## config.mk

```make
export PLATFORM = asap7
export DESIGN_NAME = mem_access_ctrl_flat
export DESIGN_NICKNAME = d
export VERILOG_FILES = /design/src/rtl/mem_access_ctrl_pkg.sv /design/src/rtl/mem_access_ctrl_if.sv /design/src/rtl/mem_access_ctrl_timeout_cnt.sv /design/src/rtl/mem_access_ctrl.sv /design/src/flat_wrapper.sv
export SDC_FILE = /design/constraint.sdc
export NUM_CORES = 1
export LEC_CHECK = 0
export BUFFER_PORTS_ARGS = -buffer_cell BUFx4_ASAP7_75t_R
export CAP_MARGIN = 10
export CORE_UTILIZATION = 50
export CORNER = BC
export CTS_CLUSTER_DIAMETER = 40
export DETAILED_ROUTE_END_ITERATION = 10
export PLACE_DENSITY = 0.81
export SYNTH_ARGS = -nofsm -noshare
export SYNTH_HDL_FRONTEND = slang
export SYNTH_SLANG_ARGS = --single-unit
export TNS_END_PERCENT = 10
```

## constraint.sdc

```tcl
# times in ps, capacitances in fF
create_clock -name clk -period 241 [get_ports clk]
set_input_delay 60.25 -clock clk [delete_from_list [all_inputs] [get_ports clk]]
set_output_delay 60.25 -clock clk [all_outputs]
set_load 5 [all_outputs]
```

## src/rtl/mem_access_ctrl_pkg.sv

```systemverilog
// Shared types and constants for the data-memory access controller.
package mem_ctrl_pkg;

  // Controller states: wait for a memory op, talk to memory, hand result to MEM/WB, or stop on timeout.
  typedef enum logic [1:0] {
    IDLE   = 2'd0,
    ACCESS = 2'd1,
    DONE   = 2'd2,
    ERR    = 2'd3
  } state_e;

  // Default number of ACCESS cycles allowed before dmem_ready must arrive.
  localparam int TIMEOUT_CYCLES_DEF = 16;

  // Wait-counter width for the default timeout.
  localparam int CNT_W_DEF = $clog2(TIMEOUT_CYCLES_DEF);

  // Counter width for an arbitrary limit; never narrower than one bit.
  function automatic int cnt_width(input int limit);
    return (limit > 2) ? $clog2(limit) : 1;
  endfunction

endpackage

```

## src/rtl/mem_access_ctrl_if.sv

```systemverilog
// Pipeline-side and memory-side signals of the access controller as one bundle.
interface mem_access_ctrl_if #(
  parameter int AW = 32,
  parameter int DW = 32
);

  // EX/MEM slot
  logic          ex_valid;
  logic          ex_mem_read;
  logic          ex_mem_write;
  logic          flush;
  logic [AW-1:0] ex_addr;
  logic [DW-1:0] ex_wdata;

  // Data memory port
  logic          dmem_req;
  logic          dmem_we;
  logic [AW-1:0] dmem_addr;
  logic [DW-1:0] dmem_wdata;
  logic          dmem_ready;
  logic [DW-1:0] dmem_rdata;

  // Pipeline control and results
  logic          stall;
  logic          wb_bubble;
  logic [DW-1:0] rdata;
  logic          timeout_err;

  // The controller side
  modport master (
    input  ex_valid, ex_mem_read, ex_mem_write, flush, ex_addr, ex_wdata,
    input  dmem_ready, dmem_rdata,
    output dmem_req, dmem_we, dmem_addr, dmem_wdata,
    output stall, wb_bubble, rdata, timeout_err
  );

  // The pipeline/memory environment side
  modport slave (
    output ex_valid, ex_mem_read, ex_mem_write, flush, ex_addr, ex_wdata,
    output dmem_ready, dmem_rdata,
    input  dmem_req, dmem_we, dmem_addr, dmem_wdata,
    input  stall, wb_bubble, rdata, timeout_err
  );

endinterface

```

## src/rtl/mem_access_ctrl_timeout_cnt.sv

```systemverilog
// Saturating wait counter; flags when the ACCESS wait budget is used up.
module mem_timeout_cnt
  import mem_ctrl_pkg::*;
#(
  parameter int LIMIT = TIMEOUT_CYCLES_DEF
) (
  input  logic clk,
  input  logic rst_n,
  input  logic clr,
  input  logic inc,
  output logic expired
);

  localparam int            W   = cnt_width(LIMIT);
  localparam logic [W-1:0]  MAX = W'(LIMIT - 1);

  logic [W-1:0] cnt_q;
  logic [W-1:0] cnt_d;

  // Next count: clear wins, otherwise count up and stick at the limit
  always_comb begin
    cnt_d = cnt_q;
    if (clr) begin
      cnt_d = '0;
    end else if (inc && (cnt_q != MAX)) begin
      cnt_d = cnt_q + 1'b1;
    end
  end

  // Count register
  always_ff @(posedge clk or negedge rst_n) begin
    if (!rst_n) begin
      cnt_q <= '0;
    end else begin
      cnt_q <= cnt_d;
    end
  end

  assign expired = (cnt_q == MAX);

endmodule

```

## src/rtl/mem_access_ctrl.sv

```systemverilog
// MEM-stage controller: holds the pipeline while a load/store waits on a
// variable-latency data memory, and parks in ERR if memory never answers.
module mem_access_ctrl
  import mem_ctrl_pkg::*;
#(
  parameter int AW             = 32,
  parameter int DW             = 32,
  parameter int TIMEOUT_CYCLES = TIMEOUT_CYCLES_DEF
) (
  input  logic              clk,
  input  logic              rst_n,
  mem_access_ctrl_if.master bus
);

  state_e        state_q;
  logic          req_q;
  logic          we_q;
  logic [AW-1:0] addr_q;
  logic [DW-1:0] wdata_q;
  logic [DW-1:0] rdata_q;
  logic          err_q;

  logic          mem_op;
  logic          start;
  logic          expired;
  logic          hold_d;

  // A squashed or non-memory instruction never starts an access
  assign mem_op = bus.ex_valid & ~bus.flush & (bus.ex_mem_read | bus.ex_mem_write);
  assign start  = (state_q == IDLE) & mem_op;

  mem_timeout_cnt #(
    .LIMIT (TIMEOUT_CYCLES)
  ) u_timeout_cnt (
    .clk     (clk),
    .rst_n   (rst_n),
    .clr     (start),
    .inc     ((state_q == ACCESS) & ~bus.dmem_ready),
    .expired (expired)
  );

  // Main FSM: latch the request on start, finish on ready, give up on expiry
  always_ff @(posedge clk or negedge rst_n) begin
    if (!rst_n) begin
      state_q <= IDLE;
      req_q   <= 1'b0;
      we_q    <= 1'b0;
      addr_q  <= '0;
      wdata_q <= '0;
      rdata_q <= '0;
      err_q   <= 1'b0;
    end else begin
      unique case (state_q)
        IDLE: begin
          if (mem_op) begin
            addr_q  <= bus.ex_addr;
            wdata_q <= bus.ex_wdata;
            // read+write together is treated as a store
            we_q    <= bus.ex_mem_write;
            req_q   <= 1'b1;
            state_q <= ACCESS;
          end
        end
        ACCESS: begin
          // completion takes priority over an expiring counter
          if (bus.dmem_ready) begin
            req_q   <= 1'b0;
            if (!we_q) begin
              rdata_q <= bus.dmem_rdata;
            end
            state_q <= DONE;
          end else if (expired) begin
            req_q   <= 1'b0;
            err_q   <= 1'b1;
            state_q <= ERR;
          end
        end
        DONE: begin
          state_q <= IDLE;
        end
        ERR: begin
          state_q <= ERR;
        end
        default: begin
          state_q <= IDLE;
        end
      endcase
    end
  end

  // Pipeline hold: immediate on a starting op, kept through ACCESS and ERR, released in reset
  always_comb begin
    hold_d = 1'b0;
    if (rst_n) begin
      hold_d = start | (state_q == ACCESS) | (state_q == ERR);
    end
  end

  assign bus.stall       = hold_d;
  assign bus.wb_bubble   = hold_d;
  assign bus.dmem_req    = req_q;
  assign bus.dmem_we     = we_q;
  assign bus.dmem_addr   = addr_q;
  assign bus.dmem_wdata  = wdata_q;
  assign bus.rdata       = rdata_q;
  assign bus.timeout_err = err_q;

endmodule

```

## src/flat_wrapper.sv

```systemverilog
// flat-port wrapper written by rule: the top's interface ports become plain ports
module mem_access_ctrl_flat import mem_ctrl_pkg::*;
#(
  parameter int AW             = 32,
  parameter int DW             = 32,
  parameter int TIMEOUT_CYCLES = TIMEOUT_CYCLES_DEF
)
  (clk, rst_n, bus_ex_valid, bus_ex_mem_read, bus_ex_mem_write, bus_flush, bus_ex_addr, bus_ex_wdata, bus_dmem_ready, bus_dmem_rdata, bus_dmem_req, bus_dmem_we, bus_dmem_addr, bus_dmem_wdata, bus_stall, bus_wb_bubble, bus_rdata, bus_timeout_err);
  mem_access_ctrl_if #(.AW(AW), .DW(DW)) bus_i ();
  input  logic clk;
  input  logic rst_n;
  input wire logic [$bits(bus_i.ex_valid)-1:0] bus_ex_valid;
  input wire logic [$bits(bus_i.ex_mem_read)-1:0] bus_ex_mem_read;
  input wire logic [$bits(bus_i.ex_mem_write)-1:0] bus_ex_mem_write;
  input wire logic [$bits(bus_i.flush)-1:0] bus_flush;
  input wire logic [$bits(bus_i.ex_addr)-1:0] bus_ex_addr;
  input wire logic [$bits(bus_i.ex_wdata)-1:0] bus_ex_wdata;
  input wire logic [$bits(bus_i.dmem_ready)-1:0] bus_dmem_ready;
  input wire logic [$bits(bus_i.dmem_rdata)-1:0] bus_dmem_rdata;
  output wire logic [$bits(bus_i.dmem_req)-1:0] bus_dmem_req;
  output wire logic [$bits(bus_i.dmem_we)-1:0] bus_dmem_we;
  output wire logic [$bits(bus_i.dmem_addr)-1:0] bus_dmem_addr;
  output wire logic [$bits(bus_i.dmem_wdata)-1:0] bus_dmem_wdata;
  output wire logic [$bits(bus_i.stall)-1:0] bus_stall;
  output wire logic [$bits(bus_i.wb_bubble)-1:0] bus_wb_bubble;
  output wire logic [$bits(bus_i.rdata)-1:0] bus_rdata;
  output wire logic [$bits(bus_i.timeout_err)-1:0] bus_timeout_err;
  assign bus_i.ex_valid = bus_ex_valid;
  assign bus_i.ex_mem_read = bus_ex_mem_read;
  assign bus_i.ex_mem_write = bus_ex_mem_write;
  assign bus_i.flush = bus_flush;
  assign bus_i.ex_addr = bus_ex_addr;
  assign bus_i.ex_wdata = bus_ex_wdata;
  assign bus_i.dmem_ready = bus_dmem_ready;
  assign bus_i.dmem_rdata = bus_dmem_rdata;
  assign bus_dmem_req = bus_i.dmem_req;
  assign bus_dmem_we = bus_i.dmem_we;
  assign bus_dmem_addr = bus_i.dmem_addr;
  assign bus_dmem_wdata = bus_i.dmem_wdata;
  assign bus_stall = bus_i.stall;
  assign bus_wb_bubble = bus_i.wb_bubble;
  assign bus_rdata = bus_i.rdata;
  assign bus_timeout_err = bus_i.timeout_err;
  mem_access_ctrl #(.AW(AW), .DW(DW), .TIMEOUT_CYCLES(TIMEOUT_CYCLES)) u_core (.clk(clk), .rst_n(rst_n), .bus(bus_i));
endmodule
```

# Word level (Yosys, flattened, before mapping)
# Cells that the tools add are included.
# op_classes
addsub	1
eq_ne	7
muxes	11
bitwise	10
reduce_logical	9
# ops
operator	n
$reduce_and A3 Y1	3
$mux W4	2
$pmux W2 S4	1
$mux W2	3
$add A4 B1 Y4 const B	1
$and A1 B1 Y1	4
$eq A2 B2 Y1 const B	2
$eq A4 B4 Y1 const B	1
$mux W1	4
$ne A4 B4 Y1 const B	1
$reduce_and A2 Y1	2
$reduce_bool A2 Y1	2
$ne A3 B2 Y1 const B	1
$not A1 Y1	3
$or A1 B1 Y1	3
$eq A2 B1 Y1 const B	1
$logic_not A2 Y1	1
$ne A2 B1 Y1 const B	1
$pmux W1 S2	1
$logic_and A1 B1 Y1	1
# totals
ff_bits	105
input_bits	103
elab_cells	46

# Logic depth before layout (Yosys ltp)
# Gate-level depths: netlist of run 1.
# depth
ltp_word	7
ltp_mapped	6
depth_no_buf	4

# Cells and area by module
# Synthesis of run 1 repeated with hierarchy kept, for this count alone.
# unflattened
hier_cells	479
area_unflattened_um2	71.252
# by_module_without_submodules
mod	n_inst	cells_per_inst	area_per_inst_um2
mem_access_ctrl	1	456	67.972
mem_timeout_cnt	1	23	3.280

# Least setup slack after synthesis of run 1
# OpenSTA, ideal clock, no wires.
# synth_path
kind	input port to output port
startpoint	input bus_ex_mem_write
endpoint	output bus_wb_bubble
arrival_ps	184.8
setup_slack_ps	-4.1
cell_stages	6
path_buffers	3
path_cell_list	OA21x2 -> AND4x1 -> BUFx6f -> BUFx3 -> OA21x2 -> BUFx2
# synth_via
elab_chain_cells	6
# synth_rtl
element	line	text
start, declared	flat_wrapper.sv:14	input wire logic [$bits(bus_i.ex_mem_write)-1:0] bus_ex_mem_write;
$or A1 B1 Y1	mem_access_ctrl.sv:29	assign mem_op = bus.ex_valid & ~bus.flush & (bus.ex_mem_read | bus.ex_mem_write);
$and A1 B1 Y1	mem_access_ctrl.sv:29	
$and A1 B1 Y1	mem_access_ctrl.sv:30	assign start = (state_q == IDLE) & mem_op;
$or A1 B1 Y1 (2 in series)	mem_access_ctrl.sv:95	hold_d = start | (state_q == ACCESS) | (state_q == ERR);
$mux W1	mem_access_ctrl.sv:94	if (rst_n) begin
end, declared	flat_wrapper.sv:25	output wire logic [$bits(bus_i.wb_bubble)-1:0] bus_wb_bubble;
# Every way passes these cells.

# Final worst setup path of run 1
# layout_path
startpoint	register u_core.state_q[0]
endpoint	output bus_wb_bubble
# layout_via
elab_chain_cells	5
elab_cells_between_ends	7
classes_between	eq/ne (2); mux (1); bitwise (3); reduce/logical (1)
# layout_rtl
element	line	text
start, declared	mem_access_ctrl.sv:15	state_e state_q;
start signal, assigned	mem_access_ctrl.sv:45	state_q <= IDLE;
start signal, assigned	mem_access_ctrl.sv:61	state_q <= ACCESS;
start signal, assigned	mem_access_ctrl.sv:71	state_q <= DONE;
$logic_not A2 Y1	mem_access_ctrl.sv:30	
$and A1 B1 Y1	mem_access_ctrl.sv:30	
$or A1 B1 Y1	mem_access_ctrl.sv:95	
$or A1 B1 Y1 *	mem_access_ctrl.sv:95	
$mux W1 *	mem_access_ctrl.sv:94	
# Every way passes the cells marked *; elsewhere a longest branch is shown, timed or not.

==> metrics.md, run 1 <==
| Metric | Value |
|---|---|
| Outcome | finished clean |
| Grt ovf | 0 |
| Multi-input logic area | 20.18 µm² |
| Worst Tran Pin Value | 169.8 ps |
| CTS tree | built |
| Int Pwr | 0.002320 W |
| Fin Clk Skew | 3.530 ps |
| Final HPWL DP | approximately 1100 µm |
| Leakage | between 40 and 50 nW |
| Max cap viols | 0 |
| Fin util | 72.89% |
| Clock slew at reported path FFs | 23 ps |
| Clock Tree Buf Depth | 2 |
| Switching Fraction | 39.33% |
| Vias in the first global route | 4753 |
| Crit share post-route | 97.89% |
| CTS buffer count | 9 |
| PortBufs | 203 |
| Yosys top cell area share | 58.99% |
| Commonest cells after routing, fill and taps aside | 210 x BUFx4, 105 x DFFASRHQNx1, 105 x TIEHIx1, 104 x INVx1, 98 x NOR2x1 |
| Min-delay worst type | input port to flop |
| CTS Hold Bufs | 0 |
| Synth Instances | between 400 and 500 |
| Cell accounting for the most synthesized area | DFFASRHQNx1 |
| Psw | 0.001504 W |
| Final Non-Filler Cells | 846 |
| WL/cell | 1.721 µm |
| Final min period | 235.9 ps |
| Largest net degree at the start of global routing | 106 |
| Combinational Power Share | 53.5% |
| Via density | slightly below 6 |
| Final hold slack | roughly 26 ps |
| First-pass DRT Iterations | 4 |
| Unrepaired setup endpoints after global routing | true |
| Slew Limit Fails | 0 |
| Post-route DRC | 0 |
| Clock Sinks | 105 |
| Final ANT Viol Nets | 0 |
| Initial DRC Count | 108 |
| Share of cells above drive strength 1 | between 30 and 40% |
| Die Ht | between 10 and 15 µm |
| First-pass GRT wire length | 2269 µm |
| CTS root buffer | BUFx4 |
| Seq pwr share | 36.0% |
| CTS HTree Levels | 3 |
| P per Cell Area | between 40000 and 50000 nW/µm² |
| Diode count | 0 |
| Tot Pwr | 0.003823 W |
| Startpoint Class | flop |
| WS Path Type | flop to primary output |
| Via count | 4901 |
| Power share of the clock group | 10.5% |
| Clock Latency Late Sink | slightly below 50 ps |
| Setup WS post-layout | 5.081 ps |
| FF-to-FF Start | u_core.state_q[0]$_DFFE_PN0P_ |
| Area contributors post-synth | DFFASRHQNx1 59%, NOR2x1 13%, AO21x1 7.5%, INVx1 6.7%, AO21x2 6.1% |
| Most common cell after layout, fill and taps aside | BUFx4 |
| Core area | 131.0 µm² |
| Die area | 185.4 µm² |
| Synth Register Bits | 105 |
| Worst Setup SP | u_core.state_q[0]$_DFFE_PN0P_ |
| Final hold vios | 0 |
| Slew HR | 46.94% |
| Dpl cells | 829 |
| Peak VDD IR | 0.01311 V |
| FF/Latch Area | between 30 and 40 µm² |
| Final setup fails | 0 |
| Synthesis-to-finish area growth | 41.55% |
| Synth Cell Area | 67.48 µm² |
| Layout Nets | 860 |
| Critical Path RT | 181 ps |
| Die Span X | 13.62 µm |
| Fmax | 4239 MHz |
| Nature of the critical path endpoint | primary output |
| CP arrival | 176 ps |
| Hold path startpoint | bus_dmem_rdata[6] |
| Distinct cells, synth | 22 |
| Sequential area share after synthesis | between 50% and 60% |
| Syn. warnings | 1 |
| Aggregate global-route resource usage | 9.655% |
| Worst slack, placed | 22.83 ps |
| Routability cong. | 0.5565 |
| Critical Path Fanout Max | 6 |
| FP Rows | 42 |
| Avg Cell Area, Syn | 0.1493 µm² |
| FILL cells | between 600 and 700 |
| Starting Density | 51.49% |
| I/O pins | just over 200 |
| Routed wire length | approximately 1500 µm |
power groups by stage:
stage                     clock [W]  sequential [W]  combinational [W]
final                      0.000402         0.00137            0.00205
after global routing       0.000425         0.00140            0.00212
after CTS                  0.000407         0.00138            0.00205
after detailed placement          0         0.00140            0.00204
after global placement            0         0.00139            0.00202
after floorplan                   0         0.00136            0.00135
per-layer routing:
metal	wire length, µm	share of wire [%]	global-route usage, %
M5	103	7.1	4.730
M7	0	0	0
M3	618	42	16.77
M6	0	0	0
M4	238	16	5.598
M2	496	34	21.38
sequential cells by signal (all words and copies together) (netlist names):
register and cells:
u_core.bus.dmem_we 1, u_core.bus.dmem_addr 32, u_core.bus.dmem_req 1, u_core.bus.dmem_wdata 32, u_core.bus.timeout_err 1, u_core.bus.rdata 32
u_core.u_timeout_cnt.cnt_q 4, u_core.state_q 2
area by class of cell:
| type | count | area share, % |
|---|---|---|
| clock inverters | 3 | 0.2442 |
| clock buffers | 13 | 1.817 |
| flip-flops and latches | 105 | 41.67 |
| tie cells | 105 | 4.808 |
| well taps | 84 | 2.564 |
| inverters | 104 | 4.763 |
| repair buffers | 213 | 23.00 |
| multi-input cells | 219 | 21.13 |
kinds of logic (layout without fill, tap and decap cells):
group / Yosys count / count (layout) / synth area share, %
flops: 105 / 105 / 58.99
simple gates: 111 / 111 / 14.50
compound gates: 107 / 107 / 15.13
xor+xnor: 1 / 1 / 0.2377
other cells: 1 / 105 / 0.06482
buf+inv: 127 / 333 / 11.08
worst paths after layout:
check	depth (start not counted)	slack, ps	to
worst max-delay path	3	5	bus_wb_bubble
worst min-delay path	2	26	u_core.bus.rdata[6]$_DFFE_PN0P_
min in group asynchronous	2	34	u_core.bus.dmem_wdata[8]$_DFFE_PN0P_
max in group asynchronous	2	152	u_core.bus.rdata[17]$_DFFE_PN0P_
worst max register to register	4	42	u_core.bus.rdata[27]$_DFFE_PN0P_
worst min register to register	1	39	u_core.bus.timeout_err$_DFFE_PN0P_
worst max-delay path: stages (launching register included):
cell	delay, ps
DFFASRHQNx1	57
AND4x2	33
OA21x2	20
BUFx6f	15
cells in the mapped netlist:
cell and number:
AOI21x1 1, NOR2x1 98, XNOR2x2 1, OR3x1 3, BUFx12f 1, OAI21x1 2, OR2x2 2, OAI22x1 2
BUFx6f 12, BUFx2 5, OA21x2 4, TIEHIx1 1, AO21x2 40, BUFx3 1, AO21x1 58, AND4x1 3
OR4x1 2, DFFASRHQNx1 105, BUFx4f 4, NAND2x1 2, AND2x2 1, INVx1 104
through the flow:
step                      setup TNS (ps)  cell area (µm²)
after floorplan                        0            72.07
after global placement                 0            93.37
after detailed placement               0            93.37
after CTS                              0            95.43
after global routing              -2.957            95.51
final                                  0            95.51
timing repair:
| item | 4_1_cts | 5_1_grt |
|---|---|---|
| pin swaps | 1 | 1 |
| gates cloned | 0 | 0 |
| resized for setup | 0 | 4 |
| setup endpoints to repair | 2 | 2 |
| setup buffers | 1 | 0 |
No activity file was read; power rests on OpenSTA's default activity.
==> run 2, diff against run 1 <==
--- a/config.mk
+++ b/config.mk
@@ -7,12 +7,14 @@
 export LEC_CHECK = 0
 export BUFFER_PORTS_ARGS = -buffer_cell BUFx4_ASAP7_75t_R
 export CAP_MARGIN = 10
-export CORE_UTILIZATION = 50
+export CORE_UTILIZATION = 51
 export CORNER = BC
 export CTS_CLUSTER_DIAMETER = 40
 export DETAILED_ROUTE_END_ITERATION = 10
-export PLACE_DENSITY = 0.81
+export PLACE_DENSITY = 0.82
 export SYNTH_ARGS = -nofsm -noshare
 export SYNTH_HDL_FRONTEND = slang
+export SYNTH_HIERARCHICAL = 1
+export SYNTH_MINIMUM_KEEP_SIZE = 0
 export SYNTH_SLANG_ARGS = --single-unit
 export TNS_END_PERCENT = 10
==> metrics.md, run 2 <==
| Metric | Value |
|---|---|
| Avg Cell Area, Syn | 0.1488 µm² (-0.36%) |
| Routability cong. | 0.5755 (+3.4%) |
| Clock Sinks | 105 (unchanged) |
| FP Rows | 43 (+2.4%) |
| Seq pwr share | 35.6% (-0.4 points) |
| Crit path max-delay cell type | DFFASRHQNx1 |
| Critical Path RT | 181 ps (about the same) |
| Fmax | 4217 MHz (-0.52%) |
| Largest stage delay, worst path | 51 ps (-7 ps) |
| Fin util | 71.97% (-0.92 points) |
| WL M4 | 209 µm (-12%) |
| CTS HTree Levels | 3 (unchanged) |
| Leakage | 48.10 nW (+8.3%) |
| Startpoint Class | flop |
| WL/cell | 2.043 µm (+19%) |
| P per Cell Area | 30920 nW/µm² (-23%) |
| Placement-stage cell area | 96.21 µm² (+3.0%) |
| Unrepaired setup endpoints after global routing | true |
| Cell accounting for the most synthesized area | DFFASRHQNx1 |
| WS Path Type | flop to primary output |
| Sequential area share after synthesis | 55.86% (-3.1 points) |
| Share of cells above drive strength 1 | 39.32% (+2.7 points) |
| Highest routed layer | M5 |
| Max cap viols | 0 (unchanged) |
| Via density | 6.785 (+17%) |
| Die area | 191.0 µm² (+3.0%) |
| Grt ovf | 0 (unchanged) |
| Clock slew at reported path FFs | 21 ps (about the same) |
| Synth Register Bits | 105 (unchanged) |
| CTS Hold Bufs | 0 (unchanged) |
| CP arrival | 177 ps (about the same) |
| Buf/Inv on CP | 1 (unchanged) |
| First-pass DRT Iterations | 3 (-1) |
| Initial DRC Count | 162 (+50%) |
| Commonest cells after routing, fill and taps aside | 210 x BUFx4, 106 x INVx1, 105 x DFFASRHQNx1, 105 x TIEHIx1 |
| Diode count | 0 (unchanged) |
| PortBufs | 203 (unchanged) |
| Yosys top cell area share | 55.86% (-3.1 points) |
| Count leader, synth | INVx1 |
| Synth Instances | 479 (+6.0%) |
| Area contributors post-synth | DFFASRHQNx1 56%, OA21x2 9.6%, OR4x1 9.6%, INVx1 6.5%, AND5x1 5.2% |
| Die Span X | 13.82 µm (+1.5%) |
| Core area | 136.7 µm² (+4.3%) |
| Hold path startpoint | bus_dmem_rdata[20] |
| Nature of the critical path endpoint | primary output |
| Power share of the clock group | 12.6% (+2.1 points) |
| Post-route DRC | 0 (unchanged) |
| Distinct cells, synth | 22 (unchanged) |
| Worst Setup SP | u_core/state_q[0]$_DFFE_PN0P_ |
| CTS buffer count | 9 (unchanged) |
| Routed length on M2 | 578 µm (+17%) |
| Crit share post-route | 98.40% (+0.51 points) |
| Delay-heaviest family, CP | flip-flops |
| CTS tree | built |
| Slew Limit Fails | 0 (unchanged) |
| Routed wl M3 | 834 µm (+35%) |
| Starting Density | 52.13% (+0.64 points) |
| FF-to-FF Start | u_core/state_q[1]$_DFFE_PN0P_ |
| Switching Fraction | 38.18% (-1.1 points) |
| Final setup fails | 0 (unchanged) |
| First-pass GRT wire length | 2747 µm (+21%) |
| Multi-input logic area | 22.73 µm² (+13%) |
| Fin Clk Skew | 2.776 ps (-0.7538 ps) |
| Critical Path Fanout Max | 2 (-4) |
| I/O pins | 204 (unchanged) |
| Slew HR | 58.29% (+11 points) |
| Peak VDD IR | 0.01269 V (-3.2%) |
| Synth Flop Type | DFFASRHQNx1 |
| Final HPWL DP | 1247 µm (+8.7%) |
| Final ANT Viol Nets | 0 (unchanged) |
| Worst Tran Pin Value | 133.5 ps (-36.29 ps) |
| Min-delay worst type | input port to flop |
| Vias in the first global route | 5497 (+16%) |
| Aggregate global-route resource usage | 11.03% (+1.4 points) |
| FILL cells | 695 (+4.7%) |
| Combinational Power Share | 51.8% (-1.7 points) |
| Final min period | 237.1 ps (+1.227 ps) |
| Critical path, cell by cell | NAND2x1 -> NOR3x2 -> OA21x2 -> BUFx6f |
| Async set-reset flop share out of synthesis | 100.0% (unchanged) |
| Synth Cell Area | 71.25 µm² (+5.6%) |
| Die Ht | 13.82 µm (+1.5%) |
| Layout Nets | 867 (+0.81%) |
| Outcome | finished clean |
| Synthesis-to-finish area growth | 38.04% |
| Post-synth top cells | 106 x INVx1, 105 x DFFASRHQNx1, 67 x OA21x2, 67 x OR4x1, 34 x AO21x1 |
| Int Pwr | 0.001880 W (-19%) |
| Most common cell after layout, fill and taps aside | BUFx4 |
| FF/Latch Area | 39.80 µm² (unchanged) |
| Routed wire length | 1745 µm (+20%) |
| Syn. warnings | 34 (+33) |
| Final hold vios | 0 (unchanged) |
| Psw | 0.001161 W (-23%) |
| Fin area | 98.36 µm² (+3.0%) |
| Via count | 5794 (+18%) |
| Largest net degree at the start of global routing | 106 (unchanged) |
| Clock Tree Buf Depth | 2 (unchanged) |
| CTS root buffer | BUFx4 |
| Clock Latency Late Sink | 48 ps (about the same) |
## run 2: changes by cell type after synthesis, sizes merged, moves of 3 or more
cell,before,now
NOR2,98,3
OR4,2,67
OA21,4,67
BUF,23,45
AO21,98,34
INV,104,107
AND5,0,32
## run 2: cells by family after synthesis
logic type / Yosys count / synth area share, %
buffers and inverters: 152 / 12.11
other: 2 / 0.1228
flip-flops: 105 / 55.86
AO/OA/AOI/OAI: 108 / 15.08
AND/OR/NAND/NOR: 112 / 16.82
## run 2: repair_timing
action,4_1_cts,5_1_grt
setup endpoints to repair,2,2
setup buffers,2,1
resized for setup,0,4
pin swaps,3,3
## run 2: area by class of cell
| class | count | share of cell area (%) |
|---|---|---|
| Tie cell | 105 | 4.669 |
| Inverter | 107 | 4.773 |
| Timing Repair Buffer | 216 | 22.61 |
| Sequential cell | 105 | 40.47 |
| Multi-Input combinational cell | 220 | 23.11 |
| Clock buffer | 14 | 1.734 |
| Clock inverter | 1 | 0.08894 |
| Tap cell | 86 | 2.550 |
## run 2: routing by layer
metal  track usage [%]  up-vias
M4               5.009      145
M1                   -     2097
M3               21.21      484
M6                   0        0
M7                   0        -
M2               23.19     3068
M5               5.334        0
## run 2: worst paths after layout
check / endpoint / slack, ps / depth (start not counted)
worst min register to register: u_core/bus.timeout_err$_DFFE_PN0P_ / 46 / 2
worst min-delay path: u_core/bus.rdata[20]$_DFFE_PN0P_ / 42 / 3
worst max register to register: u_core/bus.rdata[9]$_DFFE_PN0P_ / 42 / 5
max in group asynchronous: u_core/bus.rdata[4]$_DFFE_PN0P_ / 159 / 2
worst max-delay path: bus_wb_bubble / 4 / 4
min in group asynchronous: u_core/bus.dmem_addr[24]$_DFFE_PN0P_ / 45 / 2
## run 2: through the flow
step | instances | hold slack [ps] | total power [W] | setup TNS [ps] | worst slack [ps]
final | 854 | 42.32 | 0.003042 | 0 | 3.854
after global routing | 854 | 39.52 | 0.003122 | -3.370 | -1.819
after CTS | 853 | 41.51 | 0.003047 | 0 | 0.5572
after detailed placement | 836 | 46.35 | 0.002673 | 0 | 22.22
after global placement | 836 | 45.17 | 0.002659 | 0 | 23.04
after floorplan | 582 | 43.09 | 0.002101 | 0 | 1.585
## run 2: power groups by stage
stage,combinational [W],sequential [W],clock (W)
after global routing,0.00162,0.00110,0.000402
final,0.00157,0.00108,0.000383
after detailed placement,0.00157,0.00111,0
after global placement,0.00156,0.00110,0
after floorplan,0.00101,0.00110,0
after CTS,0.00158,0.00109,0.000384
## run 2: worst register-to-register path: cells and delay by family (launching register included)
kind                   cells  stage delay (ps)
buffers and inverters      3               80
AOI/OAI and AO/OA          1               38
and+or+nand+nor            1               27
DFF                        1               50
==> run 3, diff against run 2 <==
--- a/config.mk
+++ b/config.mk
@@ -5,7 +5,7 @@
 export SDC_FILE = /design/constraint.sdc
 export NUM_CORES = 1
 export LEC_CHECK = 0
-export BUFFER_PORTS_ARGS = -buffer_cell BUFx4_ASAP7_75t_R
+export BUFFER_PORTS_ARGS = -buffer_cell BUFx2_ASAP7_75t_R
 export CAP_MARGIN = 10
 export CORE_UTILIZATION = 51
 export CORNER = BC
==> constraint.sdc (replaced) <==
# times in ps, capacitances in fF
create_clock -name clk -period 240 [get_ports clk]
set_input_delay 60 -clock clk [delete_from_list [all_inputs] [get_ports clk]]
set_output_delay 60 -clock clk [all_outputs]
set_load 5 [all_outputs]
==> metrics.md, run 3 (same netlist as run 2, synthesis figures left out) <==
| Metric | Value |
|---|---|
| Outcome | finished clean |
| WS Path Type | flop to primary output |
| Synthesis-to-finish area growth | 29.53% |
| Die area | 191.0 µm² (unchanged) |
| Worst slack, placed | 29.13 ps (+6.911 ps) |
| Most common cell after layout, fill and taps aside | BUFx2 |
| First-pass DRT Iterations | 4 (+1) |
| Fmax | between 4000 and 5000 MHz |
| FF-to-FF Start | u_core/state_q[0]$_DFFE_PN0P_ |
| Worst Tran Pin Value | 136.2 ps (+2.667 ps) |
| Die Span X | 13.82 µm (unchanged) |
| Setup WS post-layout | 9.163 ps (+5.309 ps) |
| CP arrival | 171 ps (-6 ps) |
| Final min period | 230.8 ps |
| FILL cells | 719 (+3.5%) |
| Aggregate global-route resource usage | 10.64% (-0.39 points) |
| Layout Nets | 868 (+0.12%) |
| Dpl cells | 836 (unchanged) |
| Leakage | 40.87 nW (-15%) |
| Tot Pwr | 0.002839 W (-6.7%) |
| Critical Path Fanout Max | 2 (unchanged) |
| Clock Latency Late Sink | 48 ps (about the same) |
| CTS HTree Levels | 3 (unchanged) |
| Clock slew at reported path FFs | 22 ps (about the same) |
| Max cap viols | 0 (unchanged) |
| Delay-heaviest family, CP | flip-flops |
| First-pass GRT wire length | 2651 µm (-3.5%) |
| Final hold vios | 0 (unchanged) |
| Critical path, cell by cell | NAND2x1 -> NOR3x2 -> OA21x2 -> BUFx3 |
| Fin Clk Skew | 2.849 ps (+0.07345 ps) |
| Final TNS setup | 0 ps (unchanged) |
| Critical Path RT | 180 ps (about the same) |
| CTS buffer count | 9 (unchanged) |
| Min-delay worst type | input port to flop |
| WL/cell | 1.964 µm (-3.9%) |
| Routed wire length | 1679 µm (-3.8%) |
| Via density | 6.698 (-1.3%) |
| Routed length on M2 | 554 µm (-4.2%) |
| CTS tree | built |
| Final Non-Filler Cells | 855 (+0.12%) |
| Core area | 136.7 µm² (unchanged) |
| Final HPWL DP | 1201 µm (-3.7%) |
| Reg2Reg Depth | 6 (+1) |
| Clock Tree Buf Depth | 2 (unchanged) |
| Nature of the critical path endpoint | primary output |
| CTS root buffer | BUFx4 |
| Initial DRC Count | 210 (+30%) |
| PortBufs | 203 (unchanged) |
| Largest stage delay, worst path | 49 ps (-2 ps) |
| Slew HR | 57.45% (-0.83 points) |
| Vias in the first global route | 5434 (-1.1%) |
| Setup crit end | bus_wb_bubble |
| Share of cells above drive strength 1 | 39.40% (+0.079 points) |
| Crit share post-route | between 90% and 100% |
| CP Depth | 4 (unchanged) |
| Die Ht | 13.82 µm (unchanged) |
| Routability cong. | 0.5745 (-0.17%) |
| Clock Sinks | 105 (unchanged) |
| Hold path startpoint | bus_dmem_rdata[31] |
| Final setup fails | 0 (unchanged) |
| I/O pins | 204 (unchanged) |
| Startpoint Class | flop |
| Reg-to-reg setup timing slack | 31 ps (-11 ps) |
| Diode count | 0 (unchanged) |
| Grt ovf | 0 (unchanged) |
| Final ANT Viol Nets | 0 (unchanged) |
| Largest net degree at the start of global routing | 106 (unchanged) |
| WL M4 | 208 µm (-0.48%) |
| Slew Limit Fails | 0 (unchanged) |
| Commonest cells after routing, fill and taps aside | 203 x BUFx2, 106 x INVx1, 105 x DFFASRHQNx1, 105 x TIEHIx1 |
| Reg-to-Reg End | u_core/bus.dmem_wdata[29]$_DFFE_PN0P_ |
| P per Cell Area | 30760 nW/µm² (-0.53%) |
| Crit path max-delay cell type | DFFASRHQNx1 |
| Peak VDD IR | 0.01150 V (-9.4%) |
| Post-route DRC | 0 (unchanged) |
| Fin util | 67.53% (-4.4 points) |
| Via count | 5727 (-1.2%) |
| Buf/Inv on CP | 1 (unchanged) |
| Routed wl M3 | 773 µm (-7.3%) |
| FP Rows | 43 (unchanged) |
| Worst Setup SP | u_core/state_q[0]$_DFFE_PN0P_ |
| Starting Density | 52.13% (unchanged) |
## run 3: changes by cell type in the layout (fill, tap and decap cells not counted), sizes merged
| cell | delta |
|---|---|
| INV | +1 |
## run 3: how the worst min path moves through the flow
stage	endpoint	slack, ps	cells after the start
after detailed placement	u_core/bus.timeout_err$_DFFE_PN0P_	46	2
after CTS	u_core/bus.rdata[20]$_DFFE_PN0P_	35	3
after floorplan	u_core/state_q[1]$_DFFE_PN0P_	43	1
final	u_core/bus.rdata[31]$_DFFE_PN0P_	36	3
after global routing	u_core/bus.dmem_addr[24]$_DFFE_PN0P_	33	2
after global placement	u_core/u_timeout_cnt/cnt_q[3]$_DFFE_PN0P_	45	1
## run 3: worst reg2reg max path: stages, from the launching register on
cell	delay, ps
DFFASRHQNx1	49
NAND2x1	22
BUFx3	17
BUFx3	12
BUFx6f	22
OR4x1	58
OA21x2	16
## run 3: cell type report
class                      instances  area (µm²)  area share, %
tap                               86       2.508          2.717
clock buffer                      13       1.473          1.596
sequential                       105       39.80          43.13
inverter                         107       4.695          5.087
multi-input combinational        220       22.73          24.63
timing repair buffer             217       16.34          17.71
tie                              105       4.593          4.976
clock inverter                     2      0.1458         0.1580
## run 3: timing repair
action	4_1_cts	5_1_grt
hold buffers	0	0
setup buffers	2	2
gates resized for setup	0	2
setup endpoints to repair	2	2
pin swaps	2	2
hold endpoints to repair	0	0
## run 3: layer usage
layer  up-vias  global-route usage, %  share of wire [%]
M7           -                      0                  0
M6           0                      0                  0
M1        2099                      -                  -
M4         136                  3.896                 12
M5           0                  6.109                8.5
M3         524                  19.17                 46
M2        2968                  23.98                 33
## run 3: stage by stage
| stage | instance area, µm² | hold WS (ps) |
|---|---|---|
| CTS | 92.09 | 35.06 |
| finish | 92.29 | 36.27 |
| floorplan | 75.80 | 43.09 |
| detailed placement | 90.29 | 46.17 |
| global route | 92.29 | 33.37 |
| global placement | 90.29 | 45.13 |
## run 3: power by group
part | total [W] | switching, W | internal [W]
sequential | 0.00109 | 0.0000914 | 0.000997
clock | 0.000355 | 0.000203 | 0.000152
combinational | 0.00140 | 0.000867 | 0.000529
total | 0.00284 | 0.00116 | 0.00168
